==> config.mk <==
export PLATFORM = asap7
export DESIGN_NAME = fetch_sequencer_flat
export DESIGN_NICKNAME = d
export VERILOG_FILES = /design/src/rtl/fetch_sequencer_if.sv /design/src/rtl/fetch_sequencer.sv /design/src/flat_wrapper.sv
export SDC_FILE = /design/constraint.sdc
export NUM_CORES = 1
export LEC_CHECK = 0
export ABC_CLOCK_PERIOD_IN_PS = 255
export BUFFER_PORTS_ARGS = -buffer_cell BUFx2_ASAP7_75t_R
export CORE_ASPECT_RATIO = 2
export CORE_UTILIZATION = 45
export CORNER = BC
export CTS_BUF_LIST = BUFx16f_ASAP7_75t_R
export CTS_CLUSTER_DIAMETER = 8
export DETAILED_ROUTE_END_ITERATION = 12
export PLACE_DENSITY = 0.73
export SLEW_MARGIN = 5
export SYNTH_ARGS = -nofsm -noshare
export SYNTH_HDL_FRONTEND = slang
export SYNTH_SLANG_ARGS = --single-unit
==> constraint.sdc <==
# times in ps, capacitances in fF
create_clock -name clk -period 255 [get_ports clk]
set_clock_uncertainty 20 [all_clocks]
set_input_delay 38.25 -clock clk [delete_from_list [all_inputs] [get_ports clk]]
set_output_delay 38.25 -clock clk [all_outputs]
set_load 2 [all_outputs]
==> src/rtl/fetch_sequencer_if.sv <==
// fetch_sequencer_if: ROM address/data pair plus the decode-side
// valid/ready bundle carrying the fetched instruction and its PC.
interface fetch_sequencer_if #(
    parameter int PW = 64,
    parameter int IW = 32,
    parameter int AW = 6
);
    logic [AW-1:0] imem_addr;
    logic [IW-1:0] imem_q;
    logic          out_valid;
    logic          out_ready;
    logic [IW-1:0] out_instr;
    logic [PW-1:0] out_pc;

    modport master (
        output imem_addr,
        input  imem_q,
        output out_valid,
        input  out_ready,
        output out_instr,
        output out_pc
    );

    modport slave (
        input  imem_addr,
        output imem_q,
        input  out_valid,
        output out_ready,
        input  out_instr,
        input  out_pc
    );
endinterface

==> src/rtl/fetch_sequencer.sv <==
// fetch_sequencer: IF-stage PC owner, ROM addressing and prefetch FIFO.
// Define FETCH_HALT_DETECT_EN to stop fetching on a CBZ XZR,#0 self-loop.
module fetch_sequencer #(
    parameter int              PW       = 64,
    parameter int              IW       = 32,
    parameter int              AW       = 6,
    parameter int              DEPTH    = 2,
    parameter logic [PW-1:0]   RESET_PC = '0
) (
    input  logic              clk,
    input  logic              reset_n,
    input  logic              start,
    input  logic              redirect_valid,
    input  logic [PW-1:0]     redirect_pc,
    fetch_sequencer_if.master bus,
    output logic              busy,
    output logic              fault,
    output logic              halted
);

    localparam int PTRW = $clog2(DEPTH);
    localparam int CW   = PTRW + 1;

`ifdef FETCH_HALT_DETECT_EN
    localparam logic [IW-1:0] HALT_WORD = IW'(32'hB400001F);
    typedef enum logic [1:0] {S_IDLE, S_RUN, S_FAULT, S_HALT} state_e;
`else
    typedef enum logic [1:0] {S_IDLE, S_RUN, S_FAULT} state_e;
`endif

    function automatic logic pc_legal(input logic [PW-1:0] a);
        return (a[1:0] == 2'b00) && (a[PW-1:AW+2] == '0);
    endfunction

    state_e          state_q, state_d;
    logic [PW-1:0]   pc_q, pc_d;
    logic [PTRW-1:0] rd_q, rd_d;
    logic [PTRW-1:0] wr_q, wr_d;
    logic [CW-1:0]   cnt_q, cnt_d;
    logic [PW-1:0]   fpc_q [DEPTH];
    logic [PW-1:0]   fpc_d [DEPTH];
    logic [IW-1:0]   fin_q [DEPTH];
    logic [IW-1:0]   fin_d [DEPTH];

    logic redir;
    logic pc_ok;
    logic full;
    logic pop;
    logic push;

    // Redirect outranks everything; IDLE ignores it.
    assign redir = redirect_valid && (state_q != S_IDLE);
    assign pc_ok = pc_legal(pc_q);
    assign full  = (cnt_q == CW'(DEPTH));
    assign pop   = bus.out_valid && bus.out_ready && !redir;
    assign push  = (state_q == S_RUN) && !redir && pc_ok && (!full || pop);

    assign bus.imem_addr = pc_q[AW+1:2];
    assign bus.out_valid = (cnt_q != '0);
    assign bus.out_instr = fin_q[rd_q];
    assign bus.out_pc    = fpc_q[rd_q];
    assign busy          = (state_q == S_RUN);
    assign fault         = (state_q == S_FAULT);
`ifdef FETCH_HALT_DETECT_EN
    assign halted        = (state_q == S_HALT);
`else
    assign halted        = 1'b0;
`endif

    always_comb begin
        state_d = state_q;
        pc_d    = pc_q;
        rd_d    = rd_q;
        wr_d    = wr_q;
        cnt_d   = cnt_q;
        fpc_d   = fpc_q;
        fin_d   = fin_q;
        if (redir) begin
            cnt_d   = '0;
            wr_d    = rd_q;
            pc_d    = redirect_pc;
            state_d = pc_legal(redirect_pc) ? S_RUN : S_FAULT;
        end else begin
            if (push) begin
                fpc_d[wr_q] = pc_q;
                fin_d[wr_q] = bus.imem_q;
                wr_d        = wr_q + PTRW'(1);
                pc_d        = pc_q + PW'(4);
            end
            if (pop) begin
                rd_d = rd_q + PTRW'(1);
            end
            cnt_d = cnt_q + CW'(push) - CW'(pop);
            unique case (state_q)
                S_IDLE: begin
                    if (start) state_d = S_RUN;
                end
                S_RUN: begin
                    // Sequential walk past the last ROM word faults here.
                    if (!pc_ok) begin
                        state_d = S_FAULT;
                    end
`ifdef FETCH_HALT_DETECT_EN
                    else if (push && (bus.imem_q == HALT_WORD)) begin
                        state_d = S_HALT;
                    end
`endif
                end
                default: begin
                end
            endcase
        end
    end

    always_ff @(posedge clk or negedge reset_n) begin
        if (!reset_n) begin
            state_q <= S_IDLE;
            pc_q    <= RESET_PC;
            rd_q    <= '0;
            wr_q    <= '0;
            cnt_q   <= '0;
            for (int i = 0; i < DEPTH; i++) begin
                fpc_q[i] <= '0;
                fin_q[i] <= '0;
            end
        end else begin
            state_q <= state_d;
            pc_q    <= pc_d;
            rd_q    <= rd_d;
            wr_q    <= wr_d;
            cnt_q   <= cnt_d;
            fpc_q   <= fpc_d;
            fin_q   <= fin_d;
        end
    end

endmodule

==> src/flat_wrapper.sv <==
// flat-port wrapper written by rule: the top's interface ports become plain ports
module fetch_sequencer_flat 
#(
    parameter int              PW       = 64,
    parameter int              IW       = 32,
    parameter int              AW       = 6,
    parameter int              DEPTH    = 2,
    parameter logic [PW-1:0]   RESET_PC = '0
)
  (clk, reset_n, start, redirect_valid, redirect_pc, busy, fault, halted, bus_imem_addr, bus_imem_q, bus_out_valid, bus_out_ready, bus_out_instr, bus_out_pc);
  fetch_sequencer_if #(.PW(PW), .IW(IW), .AW(AW)) bus_i ();
  input  logic clk;
  input  logic reset_n;
  input  logic start;
  input  logic redirect_valid;
  input  logic [PW-1:0] redirect_pc;
  output logic busy;
  output logic fault;
  output logic halted;
  output wire logic [$bits(bus_i.imem_addr)-1:0] bus_imem_addr;
  input wire logic [$bits(bus_i.imem_q)-1:0] bus_imem_q;
  output wire logic [$bits(bus_i.out_valid)-1:0] bus_out_valid;
  input wire logic [$bits(bus_i.out_ready)-1:0] bus_out_ready;
  output wire logic [$bits(bus_i.out_instr)-1:0] bus_out_instr;
  output wire logic [$bits(bus_i.out_pc)-1:0] bus_out_pc;
  assign bus_imem_addr = bus_i.imem_addr;
  assign bus_i.imem_q = bus_imem_q;
  assign bus_out_valid = bus_i.out_valid;
  assign bus_i.out_ready = bus_out_ready;
  assign bus_out_instr = bus_i.out_instr;
  assign bus_out_pc = bus_i.out_pc;
  fetch_sequencer #(.PW(PW), .IW(IW), .AW(AW), .DEPTH(DEPTH), .RESET_PC(RESET_PC)) u_core (.clk(clk), .reset_n(reset_n), .start(start), .redirect_valid(redirect_valid), .redirect_pc(redirect_pc), .bus(bus_i), .busy(busy), .fault(fault), .halted(halted));
endmodule
==> summary.md, run 1 <==
| Metric | Value |
|---|---|
| Clock buffer depth | 3 |
| # nets final | 2040 |
| Pin count of the biggest net entering global routing | 67 |
| Maximum vdd ir drop | 7.313 mV |
| WS Path Type | reg -> reg |
| Setup WS post-layout | -14.88 ps |
| Initial DRC count | 289 |
| Final WL | 4387 um |
| Core area | 380.7 um^2 |
| Cell Area, Synth | 173.5 um^2 |
| Internal power | 0.002387 W |
| Highest Clock Rate | 3705 MHz |
| Synth top area cells | DFFASRHQNx1 (57%), OA21x2 (8.2%), NAND2x1 (7.3%), NOR2x1 (6.2%), AND2x2 (5.3%) |
| Starting density of the core | 45.57% |
| Clock sinks | 262 |
| Syn Area/Cell | 0.1580 um^2 |
| CP startpoint kind | flip-flop |
| Final Setup Violations | 176 |
| P_leak | 150.7 nW |
| First-pass GRT wire length | 6777 um |
| Leading cell type in the layout, fill and taps excluded | BUFx2 |
| Inst Count DP | 1802 |
| Routability Congestion | 0.5826 |
| Min Tclk post-route | 269.9 ps |
| Sw frac | 30.77% |
| Hold Crit Class | in -> reg |
| Grt ovf | 0 |
| Failing checks | negative setup slack |
| Ys Warns | 1 |
| Setup TNS Final | -1146 ps |
| Hold Path Cell Cnt | 4 |
| Reg power frac | 41.5% |
| GRT Util Overall | 11.10% |
| M2 WL | 1357 um |
| Drt via density | 6.146 |
| Final cell count without fillers | 2148 |
| Cell taking the most area after synthesis | DFFASRHQNx1 |
| Actual slew at the worst max-slew pin | 167.3 ps |
| Cells after synthesis | 1098 |
| Tot Pwr | 0.003448 W |
| CTS tree | done |
| Drt first pass iters | 4 |
| Yosys reg bits | 262 |
| Vias in the first global route | 12820 |
| Final max-slew violation count | 0 |
| Worst R2R Path Depth | 8 |
| Sequential area share after synthesis | 57.24% |
| Clock root buffer | BUFx16f |
| TritonCTS buffer count | 14 |
| Port bufs | 205 |
| Antenna Cells | 0 |
| Via count | 13200 |
| Area Growth Syn to Fin | 46.07% |
| WL M4 | 456 um |
| DR top layer | M5 |
| Post-synth top area share | 57.24% |
| Worst setup EP type | flip-flop |
| Crit-path max FO | 5 |
| Max_slew headroom | 47.71% |
| Die span in y | 29.77 um |
| Clk network pwr share | 31.4% |
| Max-Cap Viols | 0 |
| WL/cell | 2.042 um |
| P_sw | 0.001061 W |
| Antenna Violating Nets Remaining | 0 |
| DRC | 0 |
| Hold Vio Cnt, Final | 0 |
| I/O Pins | 207 |
| Die area | 472.8 um^2 |
| Logic pwr share | 27.1% |
| RSZ-0062 raised after global routing | true |
| WL M3 | 2438 um |
| Die width | 15.88 um |
| Clock latency on the worst-skew pair | 57 ps |
| Most frequent cells in the layout | BUFx2 (398), DFFASRHQNx1 (262), TIEHIx1 (262) |
| Fin crit share | 105.8% |
| Htree depth | 1 |
| Yosys cell types | 31 |
| Pwr Density | 13610 nW/um^2 |
| # rows | 102 |
| Layout cell share with drive strength beyond 1 | 49.90% |
| Crit path required time | 274 ps |
| Hpwl dp | 2689 um |
| Status | finished, violations left |
| Worst-path clk slew | 16 ps |
| Critical path arrival | 289 ps |
## power by group through the flow
stage	Combinational, W	Clock, W	Sequential (W)
3_3_place_gp	0.000682	0	0.00145
6_report	0.000935	0.00108	0.00143
4_1_cts	0.000899	0.00109	0.00143
2_1_floorplan	0.000418	0	0.00145
3_5_place_dp	0.000685	0	0.00145
5_1_grt	0.000968	0.00113	0.00143
## state kept, by name, summed over array words and instances (netlist names)
register / flops
u_core.wr_q: 1
u_core.pc_q: 64
u_core.fin_q: 64
u_core.cnt_q: 2
u_core.rd_q: 1
u_core.state_q: 2
u_core.fpc_q: 128
## worst max-delay path: stages (launching register included)
cell and delay, ps:
DFFASRHQNx1 46, NAND2x1 8, OR5x1 35, OR4x2 32, OR4x2 40, BUFx6f 21
BUFx12f 15, NAND2x1 11, OA21x2 18
## metrics by stage
| step | setup slack [ps] | area [um^2] | utilization, % | hold WS, ps |
|---|---|---|---|---|
| finish | -14.88 | 253.4 | 66.57 | 2.784 |
| global route | -19.04 | 253.4 | 66.57 | 0.8959 |
| CTS | -8.238 | 248.1 | 65.17 | 0.1392 |
| detailed placement | -7.367 | 210.3 | 55.25 | 20.38 |
| global placement | -5.752 | 210.3 | 55.25 | 20.45 |
| floorplan | 1.681 | 184.9 | - | 1.347 |
## cell families after synthesis
family | synth area share (%)
and+or+nand+nor | 22.28
DFF | 57.24
AOI/OAI and AO/OA | 14.89
buffers and inverters | 5.445
other | 0.05042
xor gates and xnor gates | 0.09244
## metal layers
| metal | GRT usage [%] | vias up |
|---|---|---|
| M7 | 0 | - |
| M6 | 0 | 0 |
| M5 | 2.586 | 0 |
| M4 | 2.513 | 102 |
| M3 | 25.41 | 840 |
| M2 | 23.27 | 7331 |
| M1 | - | 4928 |
## cells in the mapped netlist
cell,n
BUFx4f,2
NAND2x1,144
OA211x2,4
AND5x1,2
NOR2x1,122
NOR3x1,1
AO221x1,2
OR2x2,4
OAI21x1,3
BUFx12f,1
AO21x1,58
AOI21x1,43
AND2x4,1
AND4x1,13
OR5x1,6
AND2x2,105
XNOR2x2,1
NAND3x1,2
OR4x1,17
TIEHIx1,1
BUFx3,16
INVx1,76
BUFx2,52
BUFx6f,3
OAI22x1,1
TIELOx1,1
OR3x1,7
AOI221x1,1
OA21x2,140
DFFASRHQNx1,262
AND3x1,7
## cell type report
| cell class | instances | area [um^2] |
|---|---|---|
| Multi-Input combinational cell | 684 | 70.20 |
| Clock inverter | 7 | 0.9040 |
| Tap cell | 204 | 5.949 |
| Fill cell | 1601 | 127.3 |
| Sequential cell | 262 | 99.32 |
| Clock buffer | 14 | 4.491 |
| Tie cell | 263 | 11.50 |
| Inverter | 76 | 3.426 |
| Timing Repair Buffer | 638 | 57.63 |
## timing repair
| item | 4_1_cts | 5_1_grt |
|---|---|---|
| pin swaps | 38 | 23 |
| hold buffers | 282 | 1 |
| hold endpoints to repair | 170 | 2 |
| resized for setup | 216 | 99 |
| endpoints found under the setup margin | 188 | 215 |
| gates cloned | 19 | 6 |
| setup buffers | 14 | 7 |
## worst paths after layout
check | start | end | slack (ps)
hold / removal | bus_imem_q[5] | u_core.fin_q[37] | 3
setup reg to reg | u_core.pc_q[53] | u_core.fin_q[38] | -15
hold reg to reg | u_core.fpc_q[113] | u_core.fpc_q[113] | 21
setup / recovery | u_core.pc_q[53] | u_core.fin_q[38] | -15
min in group asynchronous | reset_n | u_core.fpc_q[105] | 10
max in group asynchronous | reset_n | u_core.fpc_q[6] | 141
(Power assumes the default switching activity.)
==> run 2, diff against run 1 <==
Settings changed: BUFFER_PORTS_ARGS -buffer_cell BUFx2_ASAP7_75t_R to -buffer_cell BUFx4_ASAP7_75t_R.
==> run 2 against run 1 <==
Against the previous run:
- the run still ends with negative setup slack unresolved
- sequential cell count did not move
- critical path type unchanged
- sequential power about the same
- clock power is 7% lower
- combinational power fell by 2.7%
- largest cell class unchanged
- via count is 2.1% lower
- critical endpoint is now u_core.fin_q[28]
- final cell count fell by 3.2%
- worst hold slack better by 0.65 ps
- largest power group unchanged
- critical path depth unchanged
==> summary.md, run 2 (synthesis gave the netlist of run 1 again) <==
| Metric | Value |
|---|---|
| Clock root buffer | BUFx16f |
| CP max stage delay | 45 ps |
| Status | finished, violations left |
| Starting density of the core | 45.57% |
| Hold Path Sink | u_core.pc_q[14] |
| Htree depth | 1 |
| Actual slew at the worst max-slew pin | 189.3 ps |
| First-pass GRT wire length | 6299 um |
| Vias in the first global route | 12220 |
| Worst-path clk slew | 19 ps |
| Final WL | 4303 um |
| I/O Pins | 207 |
| Crit path required time | 273 ps |
| Die span in y | 29.77 um |
| Post-DP Area | 216.7 um^2 |
| P_leak | 165.5 nW |
| CTS tree | done |
| Largest regs | u_core.fpc_q (128), u_core.fin_q (64), u_core.pc_q (64) |
| Register with the most flip-flops | u_core.fpc_q |
| Max FFs per register | 128 |
| Setup WS post-layout | -18.83 ps |
| GRT Util Overall | 10.31% |
| WL/cell | 2.070 um |
| RR Endpoint | u_core.fin_q[28] |
| Reg area | 99.32 um^2 |
| # nets final | 1971 |
| Via count | 12920 |
| Clock buffer depth | 3 |
| Crit-path max FO | 6 |
| Final max-slew violation count | 0 |
| Routability Congestion | 0.5631 |
| CP startpoint kind | flip-flop |
| Pin count of the biggest net entering global routing | 70 |
| Fin crit share | 107.4% |
| Layout cell share with drive strength beyond 1 | 49.81% |
| FILL cells | 1647 |
| Worst R2R Path Depth | 8 |
| Hold path start | redirect_pc[14] |
| Drt first pass iters | 4 |
| Highest Clock Rate | 3652 MHz |
| Drt via density | 6.214 |
| Die width | 15.88 um |
| Max_slew headroom | 40.86% |
| Inst Count DP | 1804 |
| TritonCTS buffer count | 13 |
| Antenna Violating Nets Remaining | 0 |
| Failing checks | negative setup slack |
| Hpwl dp | 2684 um |
| Pwr Density | 12870 nW/um^2 |
| Min Tclk post-route | 273.8 ps |
| Reg-to-reg startpoint | u_core.pc_q[43] |
| Initial DRC count | 277 |
| Port bufs | 205 |
| Clock sinks | 262 |
| Die area | 472.8 um^2 |
| Grt ovf | 0 |
| Setup slack, reg-to-reg | -19 ps |
| Max-Cap Viols | 0 |
| Clock latency on the worst-skew pair | 56 ps |
| Core area | 380.7 um^2 |
| DRC | 0 |
| Antenna Cells | 0 |
| Worst setup EP type | flip-flop |
| CP max-delay cell | DFFASRHQNx1 |
| Critical path arrival | 292 ps |
| Crit path cell chain | NAND2x1 > OR5x1 > OR4x2 > OR4x2 > BUFx12f > BUFx4f > NAND2x1 > OA21x2 |
| Area Growth Syn to Fin | 49.51% |
| Hold Slack | 3.438 ps |
| Multi-input logic area | 71.47 um^2 |
| Setup TNS Final | -1491 ps |
| Maximum vdd ir drop | 7.413 mV |
| Fin area | 259.4 um^2 |
| Most frequent cells in the layout | DFFASRHQNx1 (262), TIEHIx1 (262), BUFx2 (197) |
| Hold Path Cell Cnt | 4 |
| Hold Vio Cnt, Final | 0 |
| RSZ-0062 raised after global routing | true |
| Final Setup Violations | 209 |
| Final cell count without fillers | 2079 |
| # rows | 102 |
| Hold Crit Class | in -> reg |
| WS Path Type | reg -> reg |
run 2: changes by cell type in the layout (fill, tap and decap cells not counted), moves of 2 or more:
cell / delta
BUFx2: -201
BUFx3: -86
AND2x4: -13
BUFx4: +128
NAND2x2: +35
BUFx4f: +32
BUFx6f: +43
BUFx12f: +15
NAND2x1: -35
INVx4: -2
AND2x2: +13
run 2: where the power goes:
part,total [W],internal [W],switching (W),leakage [nW]
combinational,0.000910,0.000513,0.000397,130
clock,0.00100,0.000480,0.000520,4.51
sequential,0.00143,0.00134,0.0000862,30.9
total,0.00334,0.00234,0.00100,165
run 2: worst max path at each step:
stage | to | cells after the start | slack [ps] | start
floorplan | u_core.fpc_q[69] | 8 | 2 | u_core.state_q[1]
global placement | u_core.fin_q[21] | 7 | -18 | redirect_valid
detailed placement | u_core.fin_q[21] | 7 | -20 | redirect_valid
CTS | u_core.fin_q[21] | 8 | -13 | u_core.pc_q[53]
global route | u_core.fin_q[28] | 8 | -24 | u_core.pc_q[43]
finish | u_core.fin_q[28] | 8 | -19 | u_core.pc_q[43]
run 2: area by class of cell:
cell class | instances | share of cell area, %
sequential | 262 | 38.29
multi-input combinational | 684 | 27.55
timing repair buffer | 570 | 24.24
tie | 263 | 4.435
tap | 204 | 2.293
clock buffer | 13 | 1.607
inverter | 76 | 1.338
clock inverter | 7 | 0.2529
run 2: worst max-delay path, delay by kind of cell (launching register included):
kind / cells / cell delay (ps)
simple gates: 5 / 128
buf+inv: 2 / 39
compound gates: 1 / 17
flops: 1 / 45
run 2: routing by layer:
metal | wire length, um | up-vias | share of wire, % | track usage (%)
M4 | 415 | 94 | 9.6 | 2.462
M1 | - | 4790 | - | -
M3 | 2424 | 852 | 56 | 23.42
M7 | 0 | - | 0 | 0
M2 | 1352 | 7182 | 31 | 21.77
M5 | 111 | 0 | 2.6 | 2.351
M6 | 0 | 0 | 0 | 0
run 2: through the flow:
stage	power (W)	setup WS (ps)	utilization, %
after floorplan	0.001870	1.681	-
after global placement	0.002186	-18.12	56.92
after detailed placement	0.002191	-19.62	56.92
after CTS	0.003263	-13.23	63.40
after global routing	0.003418	-23.87	68.14
final	0.003339	-18.83	68.14
run 2: what timing repair did:
action	in CTS	in global routing
resized for setup	66	328
hold buffers	194	2
endpoints found under the hold margin	183	2
gates cloned	13	24
pin swaps	3	54
setup buffers	12	10
endpoints found under the setup margin	217	233
==> run 3, diff against run 2 <==
Settings changed: ABC_CLOCK_PERIOD_IN_PS 255 to default, CELL_PAD_IN_SITES_DETAIL_PLACEMENT from default to 1, CELL_PAD_IN_SITES_GLOBAL_PLACEMENT from default to 1, CORE_UTILIZATION 45 to 42, PLACE_DENSITY 0.73 to 0.81.
==> run 3 against run 2 <==
Against the previous run:
- the run still ends with negative setup slack unresolved
- combinational power is 8.1% lower
- maximum frequency up 1.1%
- wire length increased by 15%
- largest cell class unchanged
- critical path type unchanged
- register-to-register slack better by 3 ps
==> summary.md, run 3 (synthesis gave the netlist of run 1 again) <==
| Metric | Value |
|---|---|
| Htree depth | 1 |
| WL M4 | 550 um |
| Crit path cell chain | NAND2x1 > OR5x1 > OR4x2 > OR4x2 > BUFx6f > BUFx6f > NAND2x1 > OA21x2 |
| Crit-path max FO | 9 |
| Fin crit share | 106.2% |
| Most frequent cells in the layout | DFFASRHQNx1 (262), TIEHIx1 (262), BUFx2 (192) |
| Hold Crit Class | in -> async |
| Port bufs | 205 |
| Pwr Density | 13490 nW/um^2 |
| P_leak | 156.0 nW |
| Initial DRC count | 337 |
| Multi-input logic area | 72.33 um^2 |
| Critical path arrival | 290 ps |
| Failing checks | negative setup slack |
| TritonCTS buffer count | 14 |
| Reg-to-reg startpoint | u_core.pc_q[42] |
| CP max stage delay | 48 ps |
| RR Endpoint | u_core.fin_q[57] |
| Crit path required time | 274 ps |
| Actual slew at the worst max-slew pin | 137.8 ps |
| Max_slew headroom | 56.95% |
| CTS tree | done |
| Max FFs per register | 128 |
| Setup slack, reg-to-reg | -16 ps |
| Reg area | 99.32 um^2 |
| FILL cells | 2803 |
| Hold Vio Cnt, Final | 0 |
| Maximum vdd ir drop | 5.943 mV |
| Antenna Violating Nets Remaining | 0 |
| Setup WS post-layout | -15.91 ps |
| Area Growth Syn to Fin | 45.58% |
| Final Setup Violations | 211 |
| WL M3 | 2680 um |
| Core area | 409.6 um^2 |
| Vias in the first global route | 12710 |
| Clock sinks | 262 |
| # nets final | 1932 |
| Routability Congestion | 0.5658 |
| Worst R2R Path Depth | 8 |
| Highest Clock Rate | 3691 MHz |
| Clock root buffer | BUFx16f |
| Drt via density | 6.524 |
| Max-Cap Viols | 0 |
| I/O Pins | 207 |
| CP startpoint kind | flip-flop |
| Drt first pass iters | 3 |
| Starting density of the core | 42.36% |
| Final WL | 4963 um |
| First-pass GRT wire length | 7022 um |
| Final core occ | 61.67% |
| Worst-path clk slew | 20 ps |
| Layout cell share with drive strength beyond 1 | 47.04% |
| Worst setup EP type | flip-flop |
| Grt ovf | 0 |
| # rows | 106 |
| Via count | 13380 |
| Status | finished, violations left |
| Fin area | 252.6 um^2 |
| GRT Util Overall | 10.82% |
| Hpwl dp | 2845 um |
| Min Tclk post-route | 270.9 ps |
| WS Path Type | reg -> reg |
| Post-DP Area | 215.3 um^2 |
| Die width | 16.37 um |
| Die area | 503.3 um^2 |
| Critical Path Source | u_core.pc_q[42] |
| Pin count of the biggest net entering global routing | 71 |
| WL/cell | 2.420 um |
| Register with the most flip-flops | u_core.fpc_q |
| DRC | 0 |
| CP max-delay cell | DFFASRHQNx1 |
| RSZ-0062 raised after global routing | true |
| Die span in y | 30.74 um |
| Clock buffer depth | 3 |
| Clock latency on the worst-skew pair | 56 ps |
| Largest regs | u_core.fpc_q (128), u_core.fin_q (64), u_core.pc_q (64) |
| Final max-slew violation count | 0 |
| Antenna Cells | 0 |
| M2 WL | 1638 um |
==> run 3: per-stage QoR <==
step	worst slack (ps)	setup TNS (ps)	power, W	hold WS, ps	cells
floorplan	1.681	0	0.001870	1.347	1359
global placement	0.05795	0	0.002147	20.35	1795
detailed placement	-2.185	-11.97	0.002158	20.31	1795
CTS	-4.718	-178.0	0.003368	0.5605	2017
global route	-23.01	-2893	0.003485	1.077	2051
finish	-15.91	-1436	0.003408	1.649	2051
==> run 3: worst max-delay path: cells and delay by family, from the launching register on <==
| family | cells | cell delay (ps) |
|---|---|---|
| buffers and inverters | 2 | 38 |
| flip-flops | 1 | 48 |
| AO/OA/AOI/OAI | 1 | 17 |
| AND/OR/NAND/NOR | 5 | 126 |
==> run 3: final cells by class <==
cell class,instances,share of cell area [%]
well taps,212,2.447
tie cells,263,4.554
multi-input cells,684,28.64
clock inverters,9,0.3233
inverters,76,1.345
repair buffers,530,21.47
flip-flops and latches,262,39.32
clock buffers,15,1.905
==> run 3: power breakdown <==
part / switching [W] / total, W / internal, W / leakage [nW]
sequential: 0.0000938 / 0.00144 / 0.00134 / 30.9
combinational: 0.000386 / 0.000836 / 0.000449 / 120
clock: 0.000571 / 0.00113 / 0.000563 / 5.51
==> run 3: repair_timing <==
| action | CTS | global route |
|---|---|---|
| resized for setup | 131 | 175 |
| endpoints found under the hold margin | 159 | 0 |
| setup buffers | 1 | 21 |
| pin swaps | 31 | 22 |
| cloned | 7 | 16 |
| hold buffers | 190 | 0 |
| endpoints found under the setup margin | 121 | 221 |
==> run 3: how the worst max path moves through the flow <==
stage,endpoint,slack [ps],cells after the start
final,u_core.fin_q[57],-16,8
after global routing,bus_out_instr[1],-23,7
after floorplan,u_core.fpc_q[69],2,8
after CTS,bus_out_pc[50],-5,6
after detailed placement,u_core.fin_q[7],-2,7
after global placement,u_core.fin_q[13],0.06,7
==> run 3: routing by layer <==
metal | vias up | GRT usage [%] | part of all wire (%)
M5 | 0 | 1.538 | 1.9
M1 | 4715 | - | -
M2 | 7646 | 24.64 | 33
M3 | 948 | 23.62 | 54
M4 | 72 | 2.815 | 11
M7 | - | 0 | 0
M6 | 0 | 0 | 0
